**config.mk**
```make
export PLATFORM = ihp-sg13g2
export DESIGN_NAME = fft_reorder_32_flat
export DESIGN_NICKNAME = d
export VERILOG_FILES = /design/src/rtl/fft_pkg.sv /design/src/rtl/fft_reorder_32_if.sv /design/src/rtl/fft_reorder_ram.sv /design/src/rtl/fft_reorder_32.sv /design/src/flat_wrapper.sv
export SDC_FILE = /design/constraint.sdc
export NUM_CORES = 2
export LEC_CHECK = 0
export BUFFER_PORTS_ARGS = -buffer_cell sg13g2_buf_1
export CORE_MARGIN = 20
export CORE_UTILIZATION = 62
export CTS_CLUSTER_SIZE = 4
export DETAILED_ROUTE_END_ITERATION = 8
export PLACE_DENSITY_LB_ADDON = 0.12
export SYNTH_ARGS = -nofsm -noshare
export SYNTH_HDL_FRONTEND = slang
export SYNTH_SLANG_ARGS = --single-unit
```
**constraint.sdc**
```tcl
create_clock -name clk -period 1.57 [get_ports clk]
set_input_delay 0 -clock clk [delete_from_list [all_inputs] [get_ports clk]]
set_output_delay 0 -clock clk [all_outputs]
set_load 0.02 [all_outputs]
```
**src/rtl/fft_pkg.sv**
```systemverilog
// Shared constants, sample type and index helpers for the 32-point FFT pipeline.
// Imported by the reorder buffer, its interface and the stimulus generators.
package fft_pkg;

  localparam int unsigned FFT_N      = 32;
  localparam int unsigned FFT_LOG2N  = 5;
  localparam int unsigned FFT_DATA_W = 22;

  typedef struct packed {
    logic signed [FFT_DATA_W-1:0] re;
    logic signed [FFT_DATA_W-1:0] im;
  } cplx_t;

  // b4b3b2b1b0 -> b0b1b2b3b4
  function automatic logic [4:0] bitrev5(input logic [4:0] x);
    logic [4:0] r;
    for (int i = 0; i < 5; i++) begin
      r[i] = x[4-i];
    end
    return r;
  endfunction

endpackage

```
**src/rtl/fft_reorder_32_if.sv**
```systemverilog
// Sample stream bundle between the last FFT butterfly and the reorder buffer output.
// master drives bit-reversed samples and consumes the natural-order burst; slave is the buffer.
interface fft_reorder_32_if
  import fft_pkg::*;
#(
  parameter int unsigned DATA_W = FFT_DATA_W,
  parameter int unsigned LOG2_N = FFT_LOG2N
);

  logic                     in_valid;
  logic signed [DATA_W-1:0] in_real;
  logic signed [DATA_W-1:0] in_imag;
  logic                     out_valid;
  logic signed [DATA_W-1:0] out_real;
  logic signed [DATA_W-1:0] out_imag;
  logic [LOG2_N-1:0]        out_index;
  logic                     out_last;

  modport master (
    output in_valid,
    output in_real,
    output in_imag,
    input  out_valid,
    input  out_real,
    input  out_imag,
    input  out_index,
    input  out_last
  );

  modport slave (
    input  in_valid,
    input  in_real,
    input  in_imag,
    output out_valid,
    output out_real,
    output out_imag,
    output out_index,
    output out_last
  );

endinterface

```
**src/rtl/fft_reorder_ram.sv**
```systemverilog
// One ping-pong bank: synchronous write port, registered read port.
// The read register loads zero when not enabled so idle banks contribute nothing downstream.
module fft_reorder_ram
  import fft_pkg::*;
#(
  parameter int unsigned WIDTH = 2 * FFT_DATA_W,
  parameter int unsigned DEPTH = FFT_N
) (
  input  logic                     clk,
  input  logic                     rst_n,
  input  logic                     wr_en,
  input  logic [$clog2(DEPTH)-1:0] wr_addr,
  input  logic [WIDTH-1:0]         wr_data,
  input  logic                     rd_en,
  input  logic [$clog2(DEPTH)-1:0] rd_addr,
  output logic [WIDTH-1:0]         rd_data
);

  logic [WIDTH-1:0] mem [DEPTH];
  logic [WIDTH-1:0] rd_data_q;

  // Storage array has no reset; contents survive rst_n.
  always_ff @(posedge clk) begin
    if (wr_en) begin
      mem[wr_addr] <= wr_data;
    end
  end

  always_ff @(posedge clk or negedge rst_n) begin
    if (!rst_n) begin
      rd_data_q <= '0;
    end else if (rd_en) begin
      rd_data_q <= mem[rd_addr];
    end else begin
      rd_data_q <= '0;
    end
  end

  assign rd_data = rd_data_q;

endmodule

```
**src/rtl/fft_reorder_32.sv**
```systemverilog
// Bit-reversed to natural-order reorder buffer: two 32-entry banks in ping-pong,
// bit-reversed write addressing and a read FSM replaying each full bank as a gapless burst.
module fft_reorder_32
  import fft_pkg::*;
#(
  parameter int unsigned DATA_W = FFT_DATA_W,
  parameter int unsigned LOG2_N = FFT_LOG2N
) (
  input  logic           clk,
  input  logic           rst_n,
  fft_reorder_32_if.slave bus
);

  localparam logic StIdle = 1'b0;
  localparam logic StRead = 1'b1;

  localparam logic [LOG2_N-1:0] LastIdx = '1;

  logic              state_q, state_d;
  logic [LOG2_N-1:0] wr_cnt_q;
  logic              wr_bank_q;
  logic [LOG2_N-1:0] rd_cnt_q, rd_cnt_d;
  logic              rd_bank_q, rd_bank_d;
  logic [1:0]        full_q, full_d;
  logic [1:0]        set_vec;
  logic [1:0]        avail;
  logic              wr_done;
  logic              rd_en;
  logic              rd_bank_n;

  logic              out_valid_q;
  logic [LOG2_N-1:0] out_index_q;
  logic              out_last_q;

  logic [2*DATA_W-1:0] wr_data;
  logic [2*DATA_W-1:0] rd_data0, rd_data1, rd_data;

  // ---------------------------------------------------------------- write side
  assign wr_done = bus.in_valid && (wr_cnt_q == LastIdx);
  assign set_vec = wr_done ? (2'b01 << wr_bank_q) : 2'b00;
  assign wr_data = {bus.in_real, bus.in_imag};

  always_ff @(posedge clk or negedge rst_n) begin
    if (!rst_n) begin
      wr_cnt_q  <= '0;
      wr_bank_q <= 1'b0;
    end else if (bus.in_valid) begin
      wr_cnt_q <= wr_cnt_q + 1'b1;
      if (wr_done) begin
        wr_bank_q <= ~wr_bank_q;
      end
    end
  end

  // ---------------------------------------------------------------- read FSM
  // A bank completing this very cycle counts as full, for both start and continuation.
  assign avail     = full_q | set_vec;
  assign rd_en     = (state_q == StRead);
  assign rd_bank_n = ~rd_bank_q;

  always_comb begin
    state_d   = state_q;
    rd_cnt_d  = rd_cnt_q;
    rd_bank_d = rd_bank_q;
    full_d    = full_q | set_vec;
    unique case (state_q)
      StIdle: begin
        // Banks fill and drain strictly alternately, so rd_bank_q already names the oldest.
        if (avail[rd_bank_q]) begin
          state_d  = StRead;
          rd_cnt_d = '0;
        end
      end
      StRead: begin
        rd_cnt_d = rd_cnt_q + 1'b1;
        if (rd_cnt_q == LastIdx) begin
          full_d[rd_bank_q] = 1'b0;
          rd_bank_d         = rd_bank_n;
          if (!avail[rd_bank_n]) begin
            state_d = StIdle;
          end
        end
      end
      default: state_d = StIdle;
    endcase
  end

  always_ff @(posedge clk or negedge rst_n) begin
    if (!rst_n) begin
      state_q   <= StIdle;
      rd_cnt_q  <= '0;
      rd_bank_q <= 1'b0;
      full_q    <= 2'b00;
    end else begin
      state_q   <= state_d;
      rd_cnt_q  <= rd_cnt_d;
      rd_bank_q <= rd_bank_d;
      full_q    <= full_d;
    end
  end

  // ---------------------------------------------------------------- output side
  always_ff @(posedge clk or negedge rst_n) begin
    if (!rst_n) begin
      out_valid_q <= 1'b0;
      out_index_q <= '0;
      out_last_q  <= 1'b0;
    end else begin
      out_valid_q <= rd_en;
      out_index_q <= rd_en ? rd_cnt_q : '0;
      out_last_q  <= rd_en && (rd_cnt_q == LastIdx);
    end
  end

  fft_reorder_ram #(
    .WIDTH (2 * DATA_W),
    .DEPTH (FFT_N)
  ) u_ram0 (
    .clk     (clk),
    .rst_n   (rst_n),
    .wr_en   (bus.in_valid && !wr_bank_q),
    .wr_addr (bitrev5(wr_cnt_q)),
    .wr_data (wr_data),
    .rd_en   (rd_en && !rd_bank_q),
    .rd_addr (rd_cnt_q),
    .rd_data (rd_data0)
  );

  fft_reorder_ram #(
    .WIDTH (2 * DATA_W),
    .DEPTH (FFT_N)
  ) u_ram1 (
    .clk     (clk),
    .rst_n   (rst_n),
    .wr_en   (bus.in_valid && wr_bank_q),
    .wr_addr (bitrev5(wr_cnt_q)),
    .wr_data (wr_data),
    .rd_en   (rd_en && rd_bank_q),
    .rd_addr (rd_cnt_q),
    .rd_data (rd_data1)
  );

  // Unselected bank registers hold zero, so an OR of the two is the selected word (or zero).
  assign rd_data = rd_data0 | rd_data1;

  assign bus.out_valid = out_valid_q;
  assign bus.out_real  = rd_data[2*DATA_W-1:DATA_W];
  assign bus.out_imag  = rd_data[DATA_W-1:0];
  assign bus.out_index = out_index_q;
  assign bus.out_last  = out_last_q;

  // Filling a bank takes at least as long as draining the other one.
  assert property (@(posedge clk) disable iff (!rst_n) !(bus.in_valid && full_q[wr_bank_q]));

endmodule
```
**src/flat_wrapper.sv**
```systemverilog
// flat-port wrapper written by rule: the top's interface ports become plain ports
module fft_reorder_32_flat import fft_pkg::*;
#(
  parameter int unsigned DATA_W = FFT_DATA_W,
  parameter int unsigned LOG2_N = FFT_LOG2N
)
  (clk, rst_n, bus_in_valid, bus_in_real, bus_in_imag, bus_out_valid, bus_out_real, bus_out_imag, bus_out_index, bus_out_last);
  fft_reorder_32_if #(.DATA_W(DATA_W), .LOG2_N(LOG2_N)) bus_i ();
  input  logic clk;
  input  logic rst_n;
  input wire logic [$bits(bus_i.in_valid)-1:0] bus_in_valid;
  input wire logic [$bits(bus_i.in_real)-1:0] bus_in_real;
  input wire logic [$bits(bus_i.in_imag)-1:0] bus_in_imag;
  output wire logic [$bits(bus_i.out_valid)-1:0] bus_out_valid;
  output wire logic [$bits(bus_i.out_real)-1:0] bus_out_real;
  output wire logic [$bits(bus_i.out_imag)-1:0] bus_out_imag;
  output wire logic [$bits(bus_i.out_index)-1:0] bus_out_index;
  output wire logic [$bits(bus_i.out_last)-1:0] bus_out_last;
  assign bus_i.in_valid = bus_in_valid;
  assign bus_i.in_real = bus_in_real;
  assign bus_i.in_imag = bus_in_imag;
  assign bus_out_valid = bus_i.out_valid;
  assign bus_out_real = bus_i.out_real;
  assign bus_out_imag = bus_i.out_imag;
  assign bus_out_index = bus_i.out_index;
  assign bus_out_last = bus_i.out_last;
  fft_reorder_32 #(.DATA_W(DATA_W), .LOG2_N(LOG2_N)) u_core (.clk(clk), .rst_n(rst_n), .bus(bus_i));
endmodule
```
==> metrics.md <==
| Metric | Value |
|---|---|
| Vias | `about 88000` |
| Final min period | `~1.6 ns` |
| Routed length per instance | `around 46 µm` |
| Cell Area, Synth | `~250000 µm²` |
| CP Launch Type | `flop` |
| Initial antenna violation count | `11` |
| CTS Sinks | `approximately 2900` |
| GRT overflow | `0` |
| Core area | `around 410000 µm²` |
| Smallest hold slack | `~0.19 ns` |
| Residual DRC | `0` |
| Pre-CTS setup slack | `-0.332 ns` |
| Final period utilization | `around 99%` |
| Final setup vio count | `0` |
| Worst Path Required | `1.96 ns` |
| Post-Route WL | `620 mm` |
| Peak supply drop | `approximately 85 mV` |
| Design internal power | `261 mW` |
| Crit. End Element | `flop` |
| Root buf cell | `buf_16` |
| Net Switching | `70.8 mW` |
| Final worst setup slack | `0.0126 ns` |
| Average size of a mapped cell | `approximately 29 µm²` |
| Tightest Hold Check Type | `input pin to flop` |
| Max frequency | `0.642 GHz` |
| Core Rows | `between 150 and 200` |
| Io pins | `slightly below 100` |
| Hold_sp | `bus_in_real[11]` |
| Clk pwr share | `34.7%` |
| Top cell type's share of synthesized area | `a little under three fifths` |
| Sequential share of power | `43.3%` |
| Status | `finished with violations` |
| Crit Path Class | `flop to flop` |
| Routability cong. | `~0.5` |
| Final-layout fill cell count | `13100` |
| Crit-path max FO | `8` |
| Multi-input gate area | `90000 µm²` |
| Comb pwr share | `between 20% and 30%` |
| Synth top area cells | `dfrbpq_1 (57%), mux2_1 (22%), mux4_1 (9.0%)` |
| Worst Path Arrival | `slightly below 2 ns` |
| Static Leak | `about 8600 nW` |
| Most common cell after layout, fill and taps aside | `mux2_1` |
| Storage cell area | `143000 µm²` |
| Synth warn | `1` |
| Pwr per Cell Area | `just over 1000 nW/µm²` |
| Die Width | `678 µm` |
| Drt pass-1 iters | `5` |
| Mapped Cells | `8770` |
| Max-fanout violation count | `1` |
| Switching share of power | `21.3%` |
| First element of the critical path | `u_core.rd_cnt_q[4]` |
| Max transition margin | `81.3%` |
| 1st-iter DRT viols | `approximately 5700` |
| Global-route wire length before repair | `between 800 and 900 mm` |
| Worst-path clk slew | `around 0.02 ns` |
| TritonCTS clock tree | `done` |
| Total CTS buffers | `877` |
| Least-Margin Pin Slew | `around 0.47 ns` |
| R2R Path Start | `u_core.rd_cnt_q[4]` |
| GRT Overall Usage | `between 10% and 20%` |
| Cell variety after synth | `41` |
| Skew-Pair Late Insertion Delay | `approximately 0.52 ns` |
| Die Height | `between 600 and 700 µm` |
| Vias per std cell | `roughly 6.6` |
| RSZ-0062 raised after global routing | `yes` |
| Tap cells | `0` |
| CTS H-tree lvls | `7` |
| Largest net degree at the start of global routing | `17` |
| Clock skew | `0.0193 ns` |
| Commonest non-fill, non-tap cells in the layout | `mux2_1 (3071), dfrbpq_1 (2919), tiehi (2816), buf_16 (949), buf_1 (909)` |
| Starting Density | `62.3%` |
| Register area share after synthesis | `a little under three fifths` |
| Fraction of layout cells with a size suffix above 1 | `15.2%` |
| Antenna Violating Nets Remaining | `0` |
| Final HPWL DP | `around 450 mm` |
| Dominant cell type by area after synthesis | `dfrbpq_1` |
| # port buffers | `97` |
| Die Area | `roughly 460000 µm²` |
| Vias in the first global route | `about 92000` |
| Max Cap Violations | `0` |
| Synth Register Bits | `~2900` |
| Violated checks | `max-fanout violations` |
| Final hold vios | `0` |
| Max Root-Sink Buffers | `4` |
| Final net count | `13400` |
| Pins Over Slew Limit | `0` |
| Post-synth top flop | `dfrbpq_1` |
| Area grow syn2layout | `26.6%` |
==> synthesized netlist by cell type (29+ instances only) <==
library cell / n
a221oi_1: 112
buf_8: 402
nand2_1: 98
nand2b_1: 86
and2_1: 30
a21oi_1: 94
dfrbpq_1: 2926
nor2_1: 77
buf_16: 108
nand3_1: 32
buf_4: 115
mux2_2: 29
nor2_2: 40
or2_1: 67
mux4_1: 595
mux2_1: 3074
a22oi_1: 127
buf_1: 306
o21ai_1: 151
nor3_1: 42
buf_2: 86
a21o_1: 38
==> critical path, cell delays in order (launching register included) <==
cell      delay, ns
dfrbpq_1       0.27
inv_4          0.17
buf_2          0.23
nor3_1         0.26
buf_4          0.26
and4_1         0.20
nor3_1         0.04
==> logic make-up (layout without fill, tap and decap cells) <==
logic type / Yosys count / in the layout / share of synthesized area [%]
flip-flops: 2926 / 2926 / 56.8
AND/OR/NAND/NOR: 563 / 563 / 1.99
other: 1 / 2817 / 0.00287
buffers and inverters: 1052 / 2894 / 7.65
AO/OA/AOI/OAI: 522 / 522 / 2.26
multiplexers: 3698 / 3698 / 31.3
XOR/XNOR: 8 / 8 / 0.0460
==> repair_timing <==
action	4_1_cts	5_1_grt
setup endpoints to repair	152	479
gates resized for setup	80	116
pin swaps	18	42
setup buffers	11	55
endpoints found under the hold margin	1558	0
hold buffers	56	0
==> path summary, 6_finish.rpt <==
path / end / slack (ns) / depth (start not counted)
min reg2reg: u_core.u_ram1.mem[30][19] / 0.31 / 1
min in group asynchronous: u_core.u_ram0.rd_data[43] / 0.31 / 4
max reg2reg: u_core.rd_en / 0.01 / 6
max: u_core.rd_en / 0.01 / 6
max in group asynchronous: u_core.u_ram0.rd_data[28] / 0.66 / 5
min: u_core.u_ram1.mem[7][33] / 0.19 / 3
==> power by group through the flow <==
stage          Clock (mW)  Combinational (mW)  Sequential [mW]
2_1_floorplan           0                53.4              140
4_1_cts               115                71.0              143
3_5_place_dp            0                69.4              144
6_report              115                73.2              144
5_1_grt               118                76.4              145
3_3_place_gp            0                68.5              143
==> registers in the layout, summed over array words and instances, names as in the netlist <==
name and flops:
u_core.full_q 2, u_core.bus.out_valid 1, u_core.rd_bank_q 1, u_core.u_ram0.mem 1408
u_core.rd_en 1, u_core.wr_cnt_q 5, u_core.u_ram1.mem 1408, u_core.u_ram0.rd_data 44
u_core.rd_cnt_q 5, u_core.bus.out_index 5, u_core.u_ram1.rd_data 44, u_core.bus.out_last 1
u_core.wr_bank_q 1
==> metal layers <==
metal   track usage (%)  wire (µm)  part of all wire [%]
Metal5            0.111       1950                  0.31
Metal4             1.31      31200                   5.0
Metal3             28.0     283000                    46
Metal2             38.5     304000                    49
==> stage by stage <==
step	setup TNS, ns	util [%]	instance area, µm²	power [mW]	cells
floorplan	0	-	273000	193	11600
global placement	-4.18	68.0	275000	211	12400
detailed placement	-7.29	68.0	276000	213	12400
CTS	-0.00651	78.6	318000	329	13400
global route	-0.363	78.9	320000	339	13400
finish	0	78.9	320000	332	13400
==> cell type report <==
cell class,count,share of cell area [%]
clock buffer,913,13.0
inverter,27,0.0505
tie,2816,6.39
sequential,2926,44.8
timing repair buffer,1953,7.61
multi-input combinational,4791,28.2
antenna,1,0.00170
clock inverter,1,0.00227
Power figures use the tool's default switching activity.
